**config.mk**
```make
export PLATFORM = ihp-sg13g2
export DESIGN_NAME = snn_config_loader
export DESIGN_NICKNAME = d
export VERILOG_FILES = /design/src/rtl/snn_config_loader.sv
export SDC_FILE = /design/constraint.sdc
export NUM_CORES = 1
export LEC_CHECK = 0
export BUFFER_PORTS_ARGS = -buffer_cell sg13g2_buf_2
export CAP_MARGIN = 20
export CELL_PAD_IN_SITES_DETAIL_PLACEMENT = 1
export CELL_PAD_IN_SITES_GLOBAL_PLACEMENT = 2
export CORE_MARGIN = 20
export CORE_UTILIZATION = 30
export DETAILED_ROUTE_END_ITERATION = 6
export PLACE_DENSITY = 0.63
export SYNTH_ARGS = -nofsm -noshare
export SYNTH_HDL_FRONTEND = slang
export SYNTH_SLANG_ARGS = --single-unit
```
**constraint.sdc**
```tcl
create_clock -name clk -period 1.24 [get_ports clk]
set_input_delay 0.062 -clock clk [delete_from_list [all_inputs] [get_ports clk]]
set_output_delay 0.062 -clock clk [all_outputs]
set_load 0.02 [all_outputs]
```
**src/rtl/snn_config_loader.sv**
```systemverilog
// Byte-stream loader: receives SYNC/HDR/DATA[/CSUM] frames into a shadow buffer, then
// writes them to the network register file. Define CFG_CHECKSUM_EN to add the CSUM byte check.
module snn_config_loader (
    input  logic       clk,
    input  logic       reset,
    input  logic [7:0] in_data,
    input  logic       in_valid,
    output logic       in_ready,
    output logic [3:0] addr,
    output logic [7:0] data_out,
    output logic       write_enable,
    output logic       busy,
    output logic       frame_done,
    output logic       frame_error
);
    localparam logic [7:0] SYNC = 8'hA5;

`ifdef CFG_CHECKSUM_EN
    typedef enum logic [2:0] {IDLE, HDR, DATA, CSUM, COMMIT} state_t;
`else
    typedef enum logic [2:0] {IDLE, HDR, DATA, COMMIT} state_t;
`endif

    state_t     state;
    logic [3:0] start_q;
    logic [3:0] count_q;
    logic [3:0] idx;
    logic [7:0] buffer [15];
`ifdef CFG_CHECKSUM_EN
    logic [7:0] sum_q;
`endif

    logic       accept;
    logic       hdr_bad;
    logic [3:0] next_idx;

    assign in_ready = (state != COMMIT);
    assign busy     = (state != IDLE);
    assign accept   = in_valid && in_ready;
    assign next_idx = idx + 4'd1;
    // 5-bit sum so that start+count overflowing the 4-bit address space is caught
    assign hdr_bad  = (in_data[3:0] == 4'd0) ||
                      (({1'b0, in_data[7:4]} + {1'b0, in_data[3:0]}) > 5'd15);

    // NOTE: the shadow buffer is a plain memory with no reset; stale contents are harmless
    // because COMMIT is only reachable after a complete new frame has overwritten them.
    always_ff @(posedge clk) begin
        if (!reset && state == DATA && accept)
            buffer[idx] <= in_data;
    end

    // NOTE: all state below uses non-blocking assignments so every register samples
    // pre-edge values; later assignments in the same branch override the defaults.
    always_ff @(posedge clk) begin
        if (reset) begin
            state        <= IDLE;
            write_enable <= 1'b0;
            frame_done   <= 1'b0;
            frame_error  <= 1'b0;
            addr         <= 4'd0;
            data_out     <= 8'd0;
            start_q      <= 4'd0;
            count_q      <= 4'd0;
            idx          <= 4'd0;
`ifdef CFG_CHECKSUM_EN
            sum_q        <= 8'd0;
`endif
        end else begin
            write_enable <= 1'b0;
            frame_done   <= 1'b0;
            frame_error  <= 1'b0;
            case (state)
                IDLE: begin
                    if (accept && in_data == SYNC)
                        state <= HDR;
                end
                HDR: begin
                    if (accept) begin
                        start_q <= in_data[7:4];
                        count_q <= in_data[3:0];
                        idx     <= 4'd0;
`ifdef CFG_CHECKSUM_EN
                        sum_q   <= in_data;
`endif
                        if (hdr_bad) begin
                            frame_error <= 1'b1;
                            state       <= IDLE;
                        end else begin
                            state <= DATA;
                        end
                    end
                end
                DATA: begin
                    if (accept) begin
                        idx <= next_idx;
`ifdef CFG_CHECKSUM_EN
                        sum_q <= sum_q + in_data;
                        if (idx == count_q - 4'd1)
                            state <= CSUM;
`else
                        if (idx == count_q - 4'd1) begin
                            // First write goes out straight away; a one-byte frame is
                            // still landing in the buffer, so forward it directly.
                            state        <= COMMIT;
                            write_enable <= 1'b1;
                            addr         <= start_q;
                            data_out     <= (idx == 4'd0) ? in_data : buffer[0];
                            idx          <= 4'd0;
                        end
`endif
                    end
                end
`ifdef CFG_CHECKSUM_EN
                CSUM: begin
                    if (accept) begin
                        if (in_data == sum_q) begin
                            state        <= COMMIT;
                            write_enable <= 1'b1;
                            addr         <= start_q;
                            data_out     <= buffer[0];
                            idx          <= 4'd0;
                        end else begin
                            frame_error <= 1'b1;
                            state       <= IDLE;
                        end
                    end
                end
`endif
                COMMIT: begin
                    // idx is the entry currently on the register-file bus
                    if (next_idx == count_q) begin
                        frame_done <= 1'b1;
                        state      <= IDLE;
                    end else begin
                        write_enable <= 1'b1;
                        addr         <= start_q + next_idx;
                        data_out     <= buffer[next_idx];
                        idx          <= next_idx;
                    end
                end
                default: state <= IDLE;
            endcase
        end
    end
endmodule

```
==> impl_metrics.prom, run 1 <==
# TYPE chip_impl_metric gauge
chip_impl_info{name="tritoncts_clock_tree",value="done"} 1
chip_impl_metric{name="switching_share",unit=""} 0.155
chip_impl_metric{name="drv_fanout",unit=""} 1
chip_impl_metric{name="max-vdd-ir-drop",unit="mV"} 7.71
chip_impl_metric{name="first_global_vias",unit=""} 6488
chip_impl_info{name="synth_largest_area_cell",value="dfrbpq_1"} 1
chip_impl_metric{name="synth.ff_latch_count",unit=""} 149
chip_impl_metric{name="drt_iter0_markers",unit=""} 184
chip_impl_metric{name="route.vias.total",unit=""} 5854
chip_impl_metric{name="synthesis.yosys.warnings",unit=""} 1
chip_impl_metric{name="cts_htree_levels",unit=""} 5
chip_impl_metric{name="cts_made_buffers",unit=""} 49
chip_impl_info{name="setup_repair_after_global_routing_missed_its_margin",value="true"} 1
chip_impl_metric{name="drt_pre_antenna_iters",unit=""} 5
chip_impl_metric{name="final_cell_count_no_fill",unit=""} 1001
chip_impl_metric{name="design_area",unit="sq um"} 18200
chip_impl_metric{name="max-cap-violations",unit=""} 0
chip_impl_metric{name="slew_violations",unit=""} 0
chip_impl_metric{name="gp_routability_congestion",unit=""} 0.478
chip_impl_metric{name="core_area",unit="sq um"} 45400
chip_impl_metric{name="timing.final.ws_setup",unit="ns"} -0.205
chip_impl_metric{name="power_frac_seq",unit=""} 0.530
chip_impl_metric{name="remaining_drc_errors",unit=""} 0
chip_impl_metric{name="clock_edge_transition_at_the_registers_on_the_reported_setup_and_hold_paths",unit="ns"} 0.03
chip_impl_metric{name="timing.final.crit_share",unit=""} 1.17
chip_impl_metric{name="syn_area_per_cell",unit="sq um"} 21.2
chip_impl_info{name="start_kind",value="register"} 1
chip_impl_metric{name="power_per_cell_area",unit="nW/um^2"} 677
chip_impl_metric{name="synth_area",unit="sq um"} 13800
chip_impl_metric{name="antenna_cells_inserted",unit=""} 0
chip_impl_metric{name="design.final.nets",unit=""} 1003
chip_impl_metric{name="final_worst_hold_slack",unit="ns"} 0.0234
chip_impl_metric{name="syn_inst",unit=""} 654
chip_impl_metric{name="post-route-util",unit=""} 0.401
chip_impl_info{name="critPathCaptureType",value="register"} 1
chip_impl_metric{name="worst-endpoint-arrival",unit="ns"} 1.70
chip_impl_metric{name="fp.dieH",unit="microns"} 255
chip_impl_metric{name="synth_top_area_share",unit=""} 0.528
chip_impl_metric{name="cellLeakagePower",unit="nW"} 1740
chip_impl_metric{name="totalWireLength",unit="microns"} 33000
chip_impl_metric{name="n_tap_cell",unit=""} 0
chip_impl_metric{name="cts.sinks",unit=""} 149
chip_impl_metric{name="floorplan.die.width",unit="microns"} 255
chip_impl_info{name="timing.hold.worst.class",value="input port to register"} 1
chip_impl_metric{name="clock_path_buffers",unit=""} 3
chip_impl_metric{name="grt_overflow",unit=""} 0
chip_impl_info{name="most_frequent_cells_in_the_layout",value="tiehi (149), dfrbpq_1 (144), mux2_1 (113), buf_1 (91), buf_8 (69)"} 1
chip_impl_metric{name="clk_network_pwr_share",unit=""} 0.452
chip_impl_metric{name="largest_net_degree_at_the_start_of_global_routing",unit=""} 17
chip_impl_metric{name="fmaxAchievable",unit="MHz"} 692
chip_impl_info{name="most_common_library_cell_in_the_layout_ignoring_fill_and_taps",value="tiehi"} 1
chip_impl_metric{name="global_route.usage.total",unit=""} 0.0676
chip_impl_info{name="worst-setup-path-type",value="register to register"} 1
chip_impl_info{name="library_cell_used_as_clock_root_buffer",value="buf_8"} 1
chip_impl_metric{name="place_inst",unit=""} 911
chip_impl_metric{name="worst_clock_skew",unit="ns"} 0.0120
chip_impl_metric{name="placed_area",unit="sq um"} 15900
chip_impl_metric{name="vias_per_cell",unit=""} 5.85
chip_impl_metric{name="switchingPower",unit="mW"} 1.91
chip_impl_metric{name="timing.max_slew.rel_slack",unit=""} 0.873
chip_impl_metric{name="worst_pin_slew",unit="ns"} 0.318
chip_impl_metric{name="crit_path_max_fanout",unit=""} 8
chip_impl_metric{name="grt_antenna_before_repair",unit=""} 0
chip_impl_metric{name="insertion_delay",unit="ns"} 0.38
chip_impl_metric{name="start_util",unit=""} 0.305
chip_impl_metric{name="die-area",unit="sq um"} 64900
chip_impl_metric{name="io_pins",unit=""} 28
chip_impl_metric{name="synth-seq-area-share",unit=""} 0.528
chip_impl_info{name="outcome",value="complete, but fails checks"} 1
chip_impl_metric{name="average_wire_per_cell_in_the_routed_design",unit="microns"} 32.9
chip_impl_metric{name="dp_worst_slack",unit="ns"} -0.243
chip_impl_metric{name="combPwrFrac",unit=""} 0.018
chip_impl_info{name="synth.top_cells.by_area",value="dfrbpq_1 (53%), mux2_1 (15%), mux4_1 (6.1%), nand2_1 (4.3%), a221oi_1 (2.4%)"} 1
chip_impl_metric{name="area_delta_synth_final",unit="%"} 31.8
chip_impl_metric{name="layout-drive-gt1-share",unit=""} 0.216
chip_impl_metric{name="io_buffer_count",unit=""} 27
chip_impl_metric{name="row_count",unit=""} 56
chip_impl_metric{name="cellInternalPower",unit="mW"} 10.4
chip_impl_metric{name="grt_first_pass_wirelength",unit="microns"} 49300
chip_impl_metric{name="report.final.setup_viol",unit=""} 75
chip_impl_metric{name="crit_required",unit="ns"} 1.49
chip_impl_metric{name="antenna_left",unit=""} 0
chip_impl_metric{name="min_period",unit="ns"} 1.45
chip_impl_metric{name="dp.final_hpwl",unit="microns"} 25000
chip_impl_info{name="failed_checks",value="max-fanout violations, negative setup slack"} 1
chip_impl_metric{name="yosys.cell_types.count",unit=""} 38
chip_impl_metric{name="timing_hold_violations_final",unit=""} 0
-- cells in the mapped netlist (all sizes together) --
master and number:
buf 64, inv 12, nor3 14, nand3b 2, a21o 3, o21ai 36
dfrbpq 149, nand4 3, mux4 22, a21oi 24, and2 9, nand3 12
and4 1, nand2b 13, tiehi 1, nor2 34, nor4 8, a221oi 23
xnor2 9, mux2 115, or4 2, nand2 82, or3 1, xor2 4
a22oi 4, and3 1, nor2b 6
-- metrics by stage --
step | TNS, ns | total power, mW
2_1_floorplan | -0.778 | 6.72
3_3_place_gp | -7.86 | 6.80
3_5_place_dp | -10.94 | 6.81
4_1_cts | -2.43 | 12.4
5_1_grt | -9.77 | 12.7
6_report | -4.75 | 12.4
-- metal layers --
metal   track usage  routed length (microns)  up-vias
Metal5            0                        0        -
Metal4     0.000535                      507        0
Metal3        0.112                    15100       77
Metal2        0.162                    17400     2773
Metal1            -                        -     3004
-- cell families (layout without fill, tap and decap cells) --
group,count (synthesis),count (layout),share of synthesized area
muxes,137,137,0.212
buffers and inverters,76,275,0.0561
AOI/OAI and AO/OA,90,90,0.0705
and+or+nand+nor,188,188,0.120
DFF,149,149,0.528
xor gates and xnor gates,13,13,0.0136
other,1,149,0.000525
-- power groups by stage --
stage               Sequential (mW)  Clock [mW]  Combinational [mW]
global placement               6.60           0               0.201
detailed placement             6.60           0               0.204
global route                   6.54        5.89               0.256
finish                         6.55        5.58               0.224
floorplan                      6.59           0               0.124
CTS                            6.55        5.66               0.217
-- critical path, stage by stage, from the launching register on --
cell	delay (ns)
dfrbpq_2	0.22
buf_2	0.10
buf_8	0.08
buf_8	0.10
buf_8	0.09
mux4_1	0.28
mux2_1	0.15
a221oi_1	0.14
and2_1	0.13
nor3_2	0.03
-- registers in the layout, summed over array words and instances (netlist names) --
signal,cells
idx,4
start_q,4
frame_done,1
count_q,4
frame_error,1
write_enable,1
state,2
data_out,8
addr,4
buffer,120
-- area by class of cell --
class / count / area, sq um
Sequential cell: 149 / 7310
Inverter: 12 / 76.2
Multi-Input combinational cell: 428 / 5870
Clock buffer: 49 / 1500
Timing Repair Buffer: 203 / 2330
Clock inverter: 11 / 59.9
Fill cell: 3014 / 27200
Tie cell: 149 / 1080
-- worst paths after layout --
kind | from | to | slack, ns | depth (start not counted)
worst max-delay path | idx[1]$_SDFFE_PP0P_ | data_out[5]$_SDFFE_PP0P_ | -0.21 | 9
worst min-delay path | in_data[3] | count_q[3]$_SDFFE_PP0P_ | 0.02 | 3
worst max register to register | idx[1]$_SDFFE_PP0P_ | data_out[5]$_SDFFE_PP0P_ | -0.21 | 9
worst min register to register | buffer[3][7]$_DFFE_PP_ | buffer[3][7]$_DFFE_PP_ | 0.29 | 2
-- repair_timing --
action	CTS	global route
pin swaps	24	14
endpoints found under the hold margin	9	0
hold buffers	6	0
endpoints found under the setup margin	134	121
gates resized for setup	42	44
setup buffers	18	15
Power figures use the tool's default switching activity.
==> run 2: changes to the inputs <==
--- a/config.mk
+++ b/config.mk
@@ -12,6 +12,7 @@
 export CORE_MARGIN = 20
 export CORE_UTILIZATION = 30
 export DETAILED_ROUTE_END_ITERATION = 6
+export MAX_ROUTING_LAYER = Metal4
 export PLACE_DENSITY = 0.63
 export SYNTH_ARGS = -nofsm -noshare
 export SYNTH_HDL_FRONTEND = slang
==> impl_metrics.prom, run 2 (same netlist as run 1, synthesis figures left out) <==
# TYPE chip_impl_metric gauge
chip_impl_metric{name="final_cell_count_no_fill",unit=""} 1005
chip_impl_metric{name="insertion_delay",unit="ns"} 0.38
chip_impl_metric{name="cts_made_buffers",unit=""} 49
chip_impl_metric{name="timing_hold_violations_final",unit=""} 0
chip_impl_info{name="crit_chain",value="buf_8, nor2b_2, a21oi_1, a221oi_1, buf_1, mux2_2, buf_8, and2_1, nor3_2"} 1
chip_impl_metric{name="core_area",unit="sq um"} 45400
chip_impl_metric{name="totalWireLength",unit="microns"} 32900
chip_impl_metric{name="io_buffer_count",unit=""} 27
chip_impl_metric{name="switching_share",unit=""} 0.154
chip_impl_metric{name="p_total",unit="mW"} 12.3
chip_impl_info{name="tritoncts_clock_tree",value="done"} 1
chip_impl_metric{name="drt_pre_antenna_iters",unit=""} 4
chip_impl_metric{name="switchingPower",unit="mW"} 1.91
chip_impl_metric{name="power_per_cell_area",unit="nW/um^2"} 676
chip_impl_metric{name="clock_path_buffers",unit=""} 3
chip_impl_metric{name="area_delta_synth_final",unit="%"} 32.0
chip_impl_metric{name="antenna_cells_inserted",unit=""} 0
chip_impl_metric{name="floorplan.die.width",unit="microns"} 255
chip_impl_info{name="setup_repair_after_global_routing_missed_its_margin",value="true"} 1
chip_impl_metric{name="dp.final_hpwl",unit="microns"} 25000
chip_impl_metric{name="global_route.usage.total",unit=""} 0.0938
chip_impl_metric{name="drt_iter0_markers",unit=""} 233
chip_impl_info{name="outcome",value="complete, but fails checks"} 1
chip_impl_info{name="most_frequent_cells_in_the_layout",value="tiehi (149), dfrbpq_1 (144), mux2_1 (113), buf_1 (95), buf_8 (69)"} 1
chip_impl_metric{name="combPwrFrac",unit=""} 0.018
chip_impl_metric{name="layout-drive-gt1-share",unit=""} 0.215
chip_impl_metric{name="vias_per_cell",unit=""} 5.80
chip_impl_info{name="worst_path_dominant_cell_family",value="buffers and inverters"} 1
chip_impl_metric{name="place_inst",unit=""} 911
chip_impl_info{name="worst-setup-path-type",value="register to register"} 1
chip_impl_metric{name="antenna_left",unit=""} 0
chip_impl_metric{name="report.final.setup_viol",unit=""} 77
chip_impl_metric{name="min_period",unit="ns"} 1.43
chip_impl_metric{name="max-vdd-ir-drop",unit="mV"} 7.68
chip_impl_metric{name="dp_worst_slack",unit="ns"} -0.243
chip_impl_metric{name="crit_path_max_fanout",unit=""} 8
chip_impl_info{name="start_kind",value="register"} 1
chip_impl_metric{name="placed_area",unit="sq um"} 15900
chip_impl_metric{name="post-route-util",unit=""} 0.402
chip_impl_metric{name="first_global_vias",unit=""} 6511
chip_impl_metric{name="remaining_drc_errors",unit=""} 0
chip_impl_info{name="path_common_cell",value="buf_8"} 1
chip_impl_info{name="crit_slowest_cell",value="mux2_2"} 1
chip_impl_metric{name="worst-endpoint-arrival",unit="ns"} 1.68
chip_impl_metric{name="fp.dieH",unit="microns"} 255
chip_impl_metric{name="route.vias.total",unit=""} 5828
chip_impl_metric{name="timing.final.crit_share",unit=""} 1.16
chip_impl_metric{name="n_tap_cell",unit=""} 0
chip_impl_metric{name="crit_path_max_incr_delay",unit="ns"} 0.23
chip_impl_info{name="most_common_library_cell_in_the_layout_ignoring_fill_and_taps",value="tiehi"} 1
chip_impl_metric{name="crit_required",unit="ns"} 1.48
chip_impl_metric{name="start_util",unit=""} 0.305
chip_impl_metric{name="power_frac_seq",unit=""} 0.530
chip_impl_metric{name="largest_net_degree_at_the_start_of_global_routing",unit=""} 17
chip_impl_metric{name="critical_path_buffer_and_inverter_count",unit=""} 3
chip_impl_metric{name="gp_routability_congestion",unit=""} 0.587
chip_impl_metric{name="drv_fanout",unit=""} 1
chip_impl_info{name="regMostFlops",value="buffer"} 1
chip_impl_metric{name="worst_pin_slew",unit="ns"} 0.320
chip_impl_metric{name="worst_clock_skew",unit="ns"} 0.0119
chip_impl_info{name="library_cell_used_as_clock_root_buffer",value="buf_8"} 1
chip_impl_metric{name="die-area",unit="sq um"} 64900
chip_impl_metric{name="cellInternalPower",unit="mW"} 10.4
chip_impl_metric{name="average_wire_per_cell_in_the_routed_design",unit="microns"} 32.8
chip_impl_metric{name="max-cap-violations",unit=""} 0
chip_impl_metric{name="clock_edge_transition_at_the_registers_on_the_reported_setup_and_hold_paths",unit="ns"} 0.03
chip_impl_info{name="timing.hold.worst.class",value="input port to register"} 1
chip_impl_metric{name="cts_htree_levels",unit=""} 5
chip_impl_metric{name="timing.final.ws_setup",unit="ns"} -0.194
chip_impl_metric{name="row_count",unit=""} 56
chip_impl_metric{name="cts.sinks",unit=""} 149
chip_impl_metric{name="grt_first_pass_wirelength",unit="microns"} 49600
chip_impl_info{name="largest_registers",value="buffer x120, data_out x8"} 1
chip_impl_metric{name="io_pins",unit=""} 28
chip_impl_info{name="critPathCaptureType",value="register"} 1
chip_impl_metric{name="ff2ff_setup_slack",unit="ns"} -0.19
chip_impl_metric{name="design_area",unit="sq um"} 18300
chip_impl_metric{name="design.final.nets",unit=""} 1007
chip_impl_metric{name="cellLeakagePower",unit="nW"} 1740
chip_impl_metric{name="slew_violations",unit=""} 0
chip_impl_metric{name="grt_antenna_before_repair",unit=""} 0
chip_impl_metric{name="fmaxAchievable",unit="MHz"} 697
chip_impl_info{name="failed_checks",value="max-fanout violations, negative setup slack"} 1
chip_impl_metric{name="grt_overflow",unit=""} 0
chip_impl_metric{name="clk_network_pwr_share",unit=""} 0.452
chip_impl_metric{name="number_of_flip_flops_under_the_largest_register_name",unit=""} 120
chip_impl_metric{name="timing.max_slew.rel_slack",unit=""} 0.873
==> run 2: cell types whose count changed in the layout (fill, tap and decap cells not counted) <==
cell	previous run	this run
buf_1	91	95
==> run 2: worst reg2reg max path: stages (launching register included) <==
cell and delay (ns):
dfrbpq_2 0.21, buf_8 0.10, nor2b_2 0.12, a21oi_1 0.07, a221oi_1 0.20, buf_1 0.12
mux2_2 0.23, buf_8 0.11, and2_1 0.08, nor3_2 0.07
==> run 2: cell type report <==
class	count	area, sq um
clock buffer	49	1500
clock inverter	11	59.9
timing repair buffer	207	2360
sequential	149	7310
inverter	12	76.2
tie	149	1080
multi-input combinational	428	5870
fill	3013	27200
==> run 2: path summary, 6_finish.rpt <==
check,from,cells past startpoint,to
setup / recovery,idx[0]$_SDFFE_PP0P_,9,data_out[2]$_SDFFE_PP0P_
setup reg to reg,idx[0]$_SDFFE_PP0P_,9,data_out[2]$_SDFFE_PP0P_
hold reg to reg,buffer[3][7]$_DFFE_PP_,2,buffer[3][7]$_DFFE_PP_
hold / removal,in_data[3],3,count_q[3]$_SDFFE_PP0P_
==> run 2: per-layer routing <==
layer / vias to the layer above / track usage / share of wire / wire length, microns
Metal3: 88 / 0.112 / 0.46 / 15100
Metal2: 2731 / 0.164 / 0.51 / 16900
Metal1: 3009 / - / - / -
Metal4: 0 / 0.000535 / 0.028 / 937
Metal5: - / - / 0 / 0
==> run 2: power groups by stage <==
stage / clock [mW] / sequential, mW / combinational (mW)
finish: 5.58 / 6.55 / 0.223
global route: 5.90 / 6.54 / 0.256
CTS: 5.66 / 6.55 / 0.217
detailed placement: 0 / 6.60 / 0.204
global placement: 0 / 6.60 / 0.201
floorplan: 0 / 6.59 / 0.124
==> run 2: what timing repair did <==
item | 4_1_cts | 5_1_grt
endpoints found under the setup margin | 134 | 120
hold endpoints to repair | 9 | 0
pin swaps | 24 | 14
gates resized for setup | 42 | 44
setup buffers | 18 | 19
hold buffers | 6 | 0
==> run 2: through the flow <==
stage | TNS (ns) | hold WS, ns
final | -4.82 | 0.00228
after global routing | -9.44 | 0.0405
after CTS | -2.43 | 0.0209
after detailed placement | -10.94 | 0.280
after global placement | -7.86 | 0.274
after floorplan | -0.778 | 0.168
==> run 3: changes to the inputs <==
--- a/config.mk
+++ b/config.mk
@@ -5,6 +5,7 @@
 export SDC_FILE = /design/constraint.sdc
 export NUM_CORES = 1
 export LEC_CHECK = 0
+export ABC_AREA = 1
 export BUFFER_PORTS_ARGS = -buffer_cell sg13g2_buf_2
 export CAP_MARGIN = 20
 export CELL_PAD_IN_SITES_DETAIL_PLACEMENT = 1
@@ -13,7 +14,7 @@
 export CORE_UTILIZATION = 30
 export DETAILED_ROUTE_END_ITERATION = 6
 export MAX_ROUTING_LAYER = Metal4
-export PLACE_DENSITY = 0.63
+export PLACE_DENSITY = 0.67
 export SYNTH_ARGS = -nofsm -noshare
 export SYNTH_HDL_FRONTEND = slang
 export SYNTH_SLANG_ARGS = --single-unit
==> impl_metrics.prom, run 3 <==
# TYPE chip_impl_metric gauge
chip_impl_info{name="start_kind",value="register"} 1
chip_impl_metric{name="timing.final.crit_share",unit=""} 1.13
chip_impl_info{name="most_frequent_cells_in_the_layout",value="nand2_1 (158), o21ai_1 (150), tiehi (149), dfrbpq_1 (146), buf_1 (91)"} 1
chip_impl_info{name="outcome",value="complete, but fails checks"} 1
chip_impl_metric{name="number_of_flip_flops_under_the_largest_register_name",unit=""} 120
chip_impl_metric{name="routed_wl_metal3",unit="microns"} 15100
chip_impl_metric{name="clock_edge_transition_at_the_registers_on_the_reported_setup_and_hold_paths",unit="ns"} 0.03
chip_impl_info{name="synth_ff_type",value="dfrbpq_1"} 1
chip_impl_metric{name="synth.ff_latch_count",unit=""} 149
chip_impl_info{name="library_cell_used_as_clock_root_buffer",value="buf_8"} 1
chip_impl_metric{name="design.final.nets",unit=""} 1175
chip_impl_metric{name="global_route.usage.total",unit=""} 0.0976
chip_impl_metric{name="start_util",unit=""} 0.305
chip_impl_info{name="most_common_library_cell_in_the_layout_ignoring_fill_and_taps",value="nand2_1"} 1
chip_impl_info{name="tritoncts_clock_tree",value="done"} 1
chip_impl_metric{name="insertion_delay",unit="ns"} 0.38
chip_impl_metric{name="remaining_drc_errors",unit=""} 0
chip_impl_metric{name="layout-drive-gt1-share",unit=""} 0.205
chip_impl_info{name="crit_slowest_cell",value="dfrbpq_2"} 1
chip_impl_metric{name="largest_net_degree_at_the_start_of_global_routing",unit=""} 17
chip_impl_metric{name="cts_made_buffers",unit=""} 49
chip_impl_metric{name="timing.final.ws_setup",unit="ns"} -0.166
chip_impl_metric{name="syn_area_per_cell",unit="sq um"} 16.2
chip_impl_info{name="failed_checks",value="max-fanout violations, negative setup slack"} 1
chip_impl_metric{name="crit_path_max_incr_delay",unit="ns"} 0.19
chip_impl_metric{name="metal4_length",unit="microns"} 98
chip_impl_metric{name="wirelength_metal2",unit="microns"} 17000
chip_impl_info{name="largest_registers",value="buffer x120, data_out x8"} 1
chip_impl_metric{name="dp_worst_slack",unit="ns"} -0.320
chip_impl_metric{name="synthesis.yosys.warnings",unit=""} 1
chip_impl_metric{name="cts.sinks",unit=""} 149
chip_impl_metric{name="crit_required",unit="ns"} 1.48
chip_impl_metric{name="synth-seq-area-share",unit=""} 0.565
chip_impl_info{name="synth.top_cells.by_area",value="dfrbpq_1 (56%), o21ai_1 (11%), nand2_1 (9.9%), a22oi_1 (3.9%), nand3_1 (2.7%)"} 1
chip_impl_metric{name="fmaxAchievable",unit="MHz"} 711
chip_impl_metric{name="worst-endpoint-arrival",unit="ns"} 1.65
chip_impl_metric{name="post-route-util",unit=""} 0.420
chip_impl_metric{name="fp.dieH",unit="microns"} 248
chip_impl_metric{name="average_wire_per_cell_in_the_routed_design",unit="microns"} 27.4
chip_impl_info{name="critPathCaptureType",value="register"} 1
chip_impl_metric{name="die-area",unit="sq um"} 61300
chip_impl_metric{name="antenna_cells_inserted",unit=""} 0
chip_impl_info{name="synth_largest_area_cell",value="dfrbpq_1"} 1
chip_impl_metric{name="row_count",unit=""} 54
chip_impl_metric{name="max-cap-violations",unit=""} 0
chip_impl_metric{name="grt_antenna_before_repair",unit=""} 0
chip_impl_metric{name="slew_violations",unit=""} 0
chip_impl_metric{name="io_pins",unit=""} 28
chip_impl_metric{name="first_global_vias",unit=""} 7024
chip_impl_metric{name="dp.final_hpwl",unit="microns"} 24700
chip_impl_metric{name="synth_area",unit="sq um"} 12900
chip_impl_metric{name="core_area",unit="sq um"} 42300
chip_impl_metric{name="clock_path_buffers",unit=""} 3
chip_impl_metric{name="worst_pin_slew",unit="ns"} 0.303
chip_impl_info{name="path_common_cell",value="nand2_2"} 1
chip_impl_metric{name="crit_path_max_fanout",unit=""} 5
chip_impl_info{name="timing.hold.worst.class",value="input port to register"} 1
chip_impl_info{name="setup_repair_after_global_routing_missed_its_margin",value="true"} 1
chip_impl_metric{name="route.vias.total",unit=""} 6372
chip_impl_metric{name="floorplan.die.width",unit="microns"} 248
chip_impl_metric{name="drt_iter0_markers",unit=""} 231
chip_impl_info{name="worst-setup-path-type",value="register to register"} 1
chip_impl_metric{name="totalNegativeSetupSlack",unit="ns"} -2.35
chip_impl_metric{name="timing_hold_violations_final",unit=""} 0
chip_impl_metric{name="antenna_left",unit=""} 0
chip_impl_metric{name="io_buffer_count",unit=""} 27
chip_impl_info{name="crit_chain",value="nand2_2, buf_2, xnor2_1, xnor2_1, nor2_2, nand2_2, nand2_2, nand2_2, buf_8, o21ai_1, nor2_1, nor2_1"} 1
chip_impl_metric{name="grt_first_pass_wirelength",unit="microns"} 49200
chip_impl_metric{name="drt_pre_antenna_iters",unit=""} 4
chip_impl_metric{name="num-fill-cells",unit=""} 2972
chip_impl_metric{name="min_period",unit="ns"} 1.41
chip_impl_metric{name="grt_overflow",unit=""} 0
chip_impl_metric{name="max-vdd-ir-drop",unit="mV"} 31.9
chip_impl_metric{name="timing.max_slew.rel_slack",unit=""} 0.879
chip_impl_metric{name="cts_htree_levels",unit=""} 5
chip_impl_metric{name="synth_top_area_share",unit=""} 0.565
chip_impl_info{name="most_used_standard_cell_by_instance_count_after_synthesis",value="nand2_1"} 1
chip_impl_metric{name="cellLeakagePower",unit="nW"} 1540
chip_impl_metric{name="yosys.cell_types.count",unit=""} 28
chip_impl_metric{name="report.final.setup_viol",unit=""} 21
chip_impl_metric{name="worst_clock_skew",unit="ns"} 0.0162
chip_impl_metric{name="gp_routability_congestion",unit=""} 0.563
chip_impl_metric{name="area_delta_synth_final",unit="%"} 37.6
chip_impl_metric{name="power_per_cell_area",unit="nW/um^2"} 722
chip_impl_info{name="synth_commonest_cells",value="nand2_1 (177), o21ai_1 (150), dfrbpq_1 (149)"} 1
chip_impl_metric{name="vias_per_cell",unit=""} 5.43
chip_impl_metric{name="syn_inst",unit=""} 798
chip_impl_metric{name="totalWireLength",unit="microns"} 32200
chip_impl_metric{name="drv_fanout",unit=""} 1
chip_impl_metric{name="n_tap_cell",unit=""} 0
chip_impl_info{name="regMostFlops",value="buffer"} 1
## run 3: changes by cell type after synthesis, moves of 20 or more
cell      before  now
mux2_1       114    0
o21ai_1       36  150
nand2_1       82  177
a22oi_1        4   47
inv_1          9   35
nand3_1       12   38
a221oi_1      23    1
mux4_1        22    0
nand2_2        0   20
## run 3: cell type report
type / count / area (sq um) / share of cell area
sequential: 149 / 7300 / 0.411
multi-input combinational: 559 / 5020 / 0.282
tie: 149 / 1080 / 0.0608
clock inverter: 11 / 59.9 / 0.00337
clock buffer: 49 / 1500 / 0.0846
inverter: 37 / 240 / 0.0135
timing repair buffer: 219 / 2570 / 0.145
## run 3: power by group
part,internal [mW],switching (mW)
registers,6.63,0.0531
clock network,3.85,1.75
logic,0.204,0.356
## run 3: timing repair
item,4_1_cts,5_1_grt
setup endpoints to repair,68,137
setup buffers,4,15
resized for setup,34,58
hold buffers,5,0
hold endpoints to repair,8,0
pin swaps,12,21
## run 3: kinds of logic (layout without fill, tap and decap cells)
| family | count (synthesis) | in the layout | synth area share |
|---|---|---|---|
| AO/OA/AOI/OAI | 236 | 236 | 0.173 |
| XOR/XNOR | 8 | 8 | 0.00899 |
| buffers and inverters | 89 | 316 | 0.0558 |
| flip-flops | 149 | 149 | 0.565 |
| other | 1 | 149 | 0.000562 |
| AND/OR/NAND/NOR | 315 | 315 | 0.196 |
## run 3: worst paths after layout
| path | start | end | slack [ns] | depth (start not counted) |
|---|---|---|---|---|
| worst max register to register | idx[1]$_SDFFE_PP0P_ | data_out[1]$_SDFFE_PP0P_ | -0.17 | 12 |
| worst max-delay path | idx[1]$_SDFFE_PP0P_ | data_out[1]$_SDFFE_PP0P_ | -0.17 | 12 |
| worst min register to register | buffer[1][0]$_DFFE_PP_ | buffer[1][0]$_DFFE_PP_ | 0.29 | 2 |
| worst min-delay path | in_data[6] | buffer[0][6]$_DFFE_PP_ | 0.01 | 4 |
## run 3: metrics by stage
step	instance area (sq um)	total power, mW	hold slack [ns]	std cells
final	17800	12.8	0.0104	1173
after global routing	17800	13.2	0.00235	1173
after CTS	17400	12.9	0.00283	1162
after detailed placement	15600	7.24	0.281	1094
after global placement	15600	7.24	0.277	1094
after floorplan	14000	6.98	0.161	946
## run 3: critical path: cells and delay by family (launching register included)
| kind | cells | cell delay (ns) |
|---|---|---|
| flops | 1 | 0.19 |
| simple gates | 7 | 0.56 |
| xor+xnor | 2 | 0.23 |
| compound gates | 1 | 0.07 |
| buf+inv | 2 | 0.22 |
## run 3: metal layers
metal,part of all wire,up-vias,global-route usage
Metal1,-,3444,-
Metal2,0.53,2906,0.166
Metal3,0.47,22,0.121
Metal4,0.0030,0,0
Metal5,0,-,-
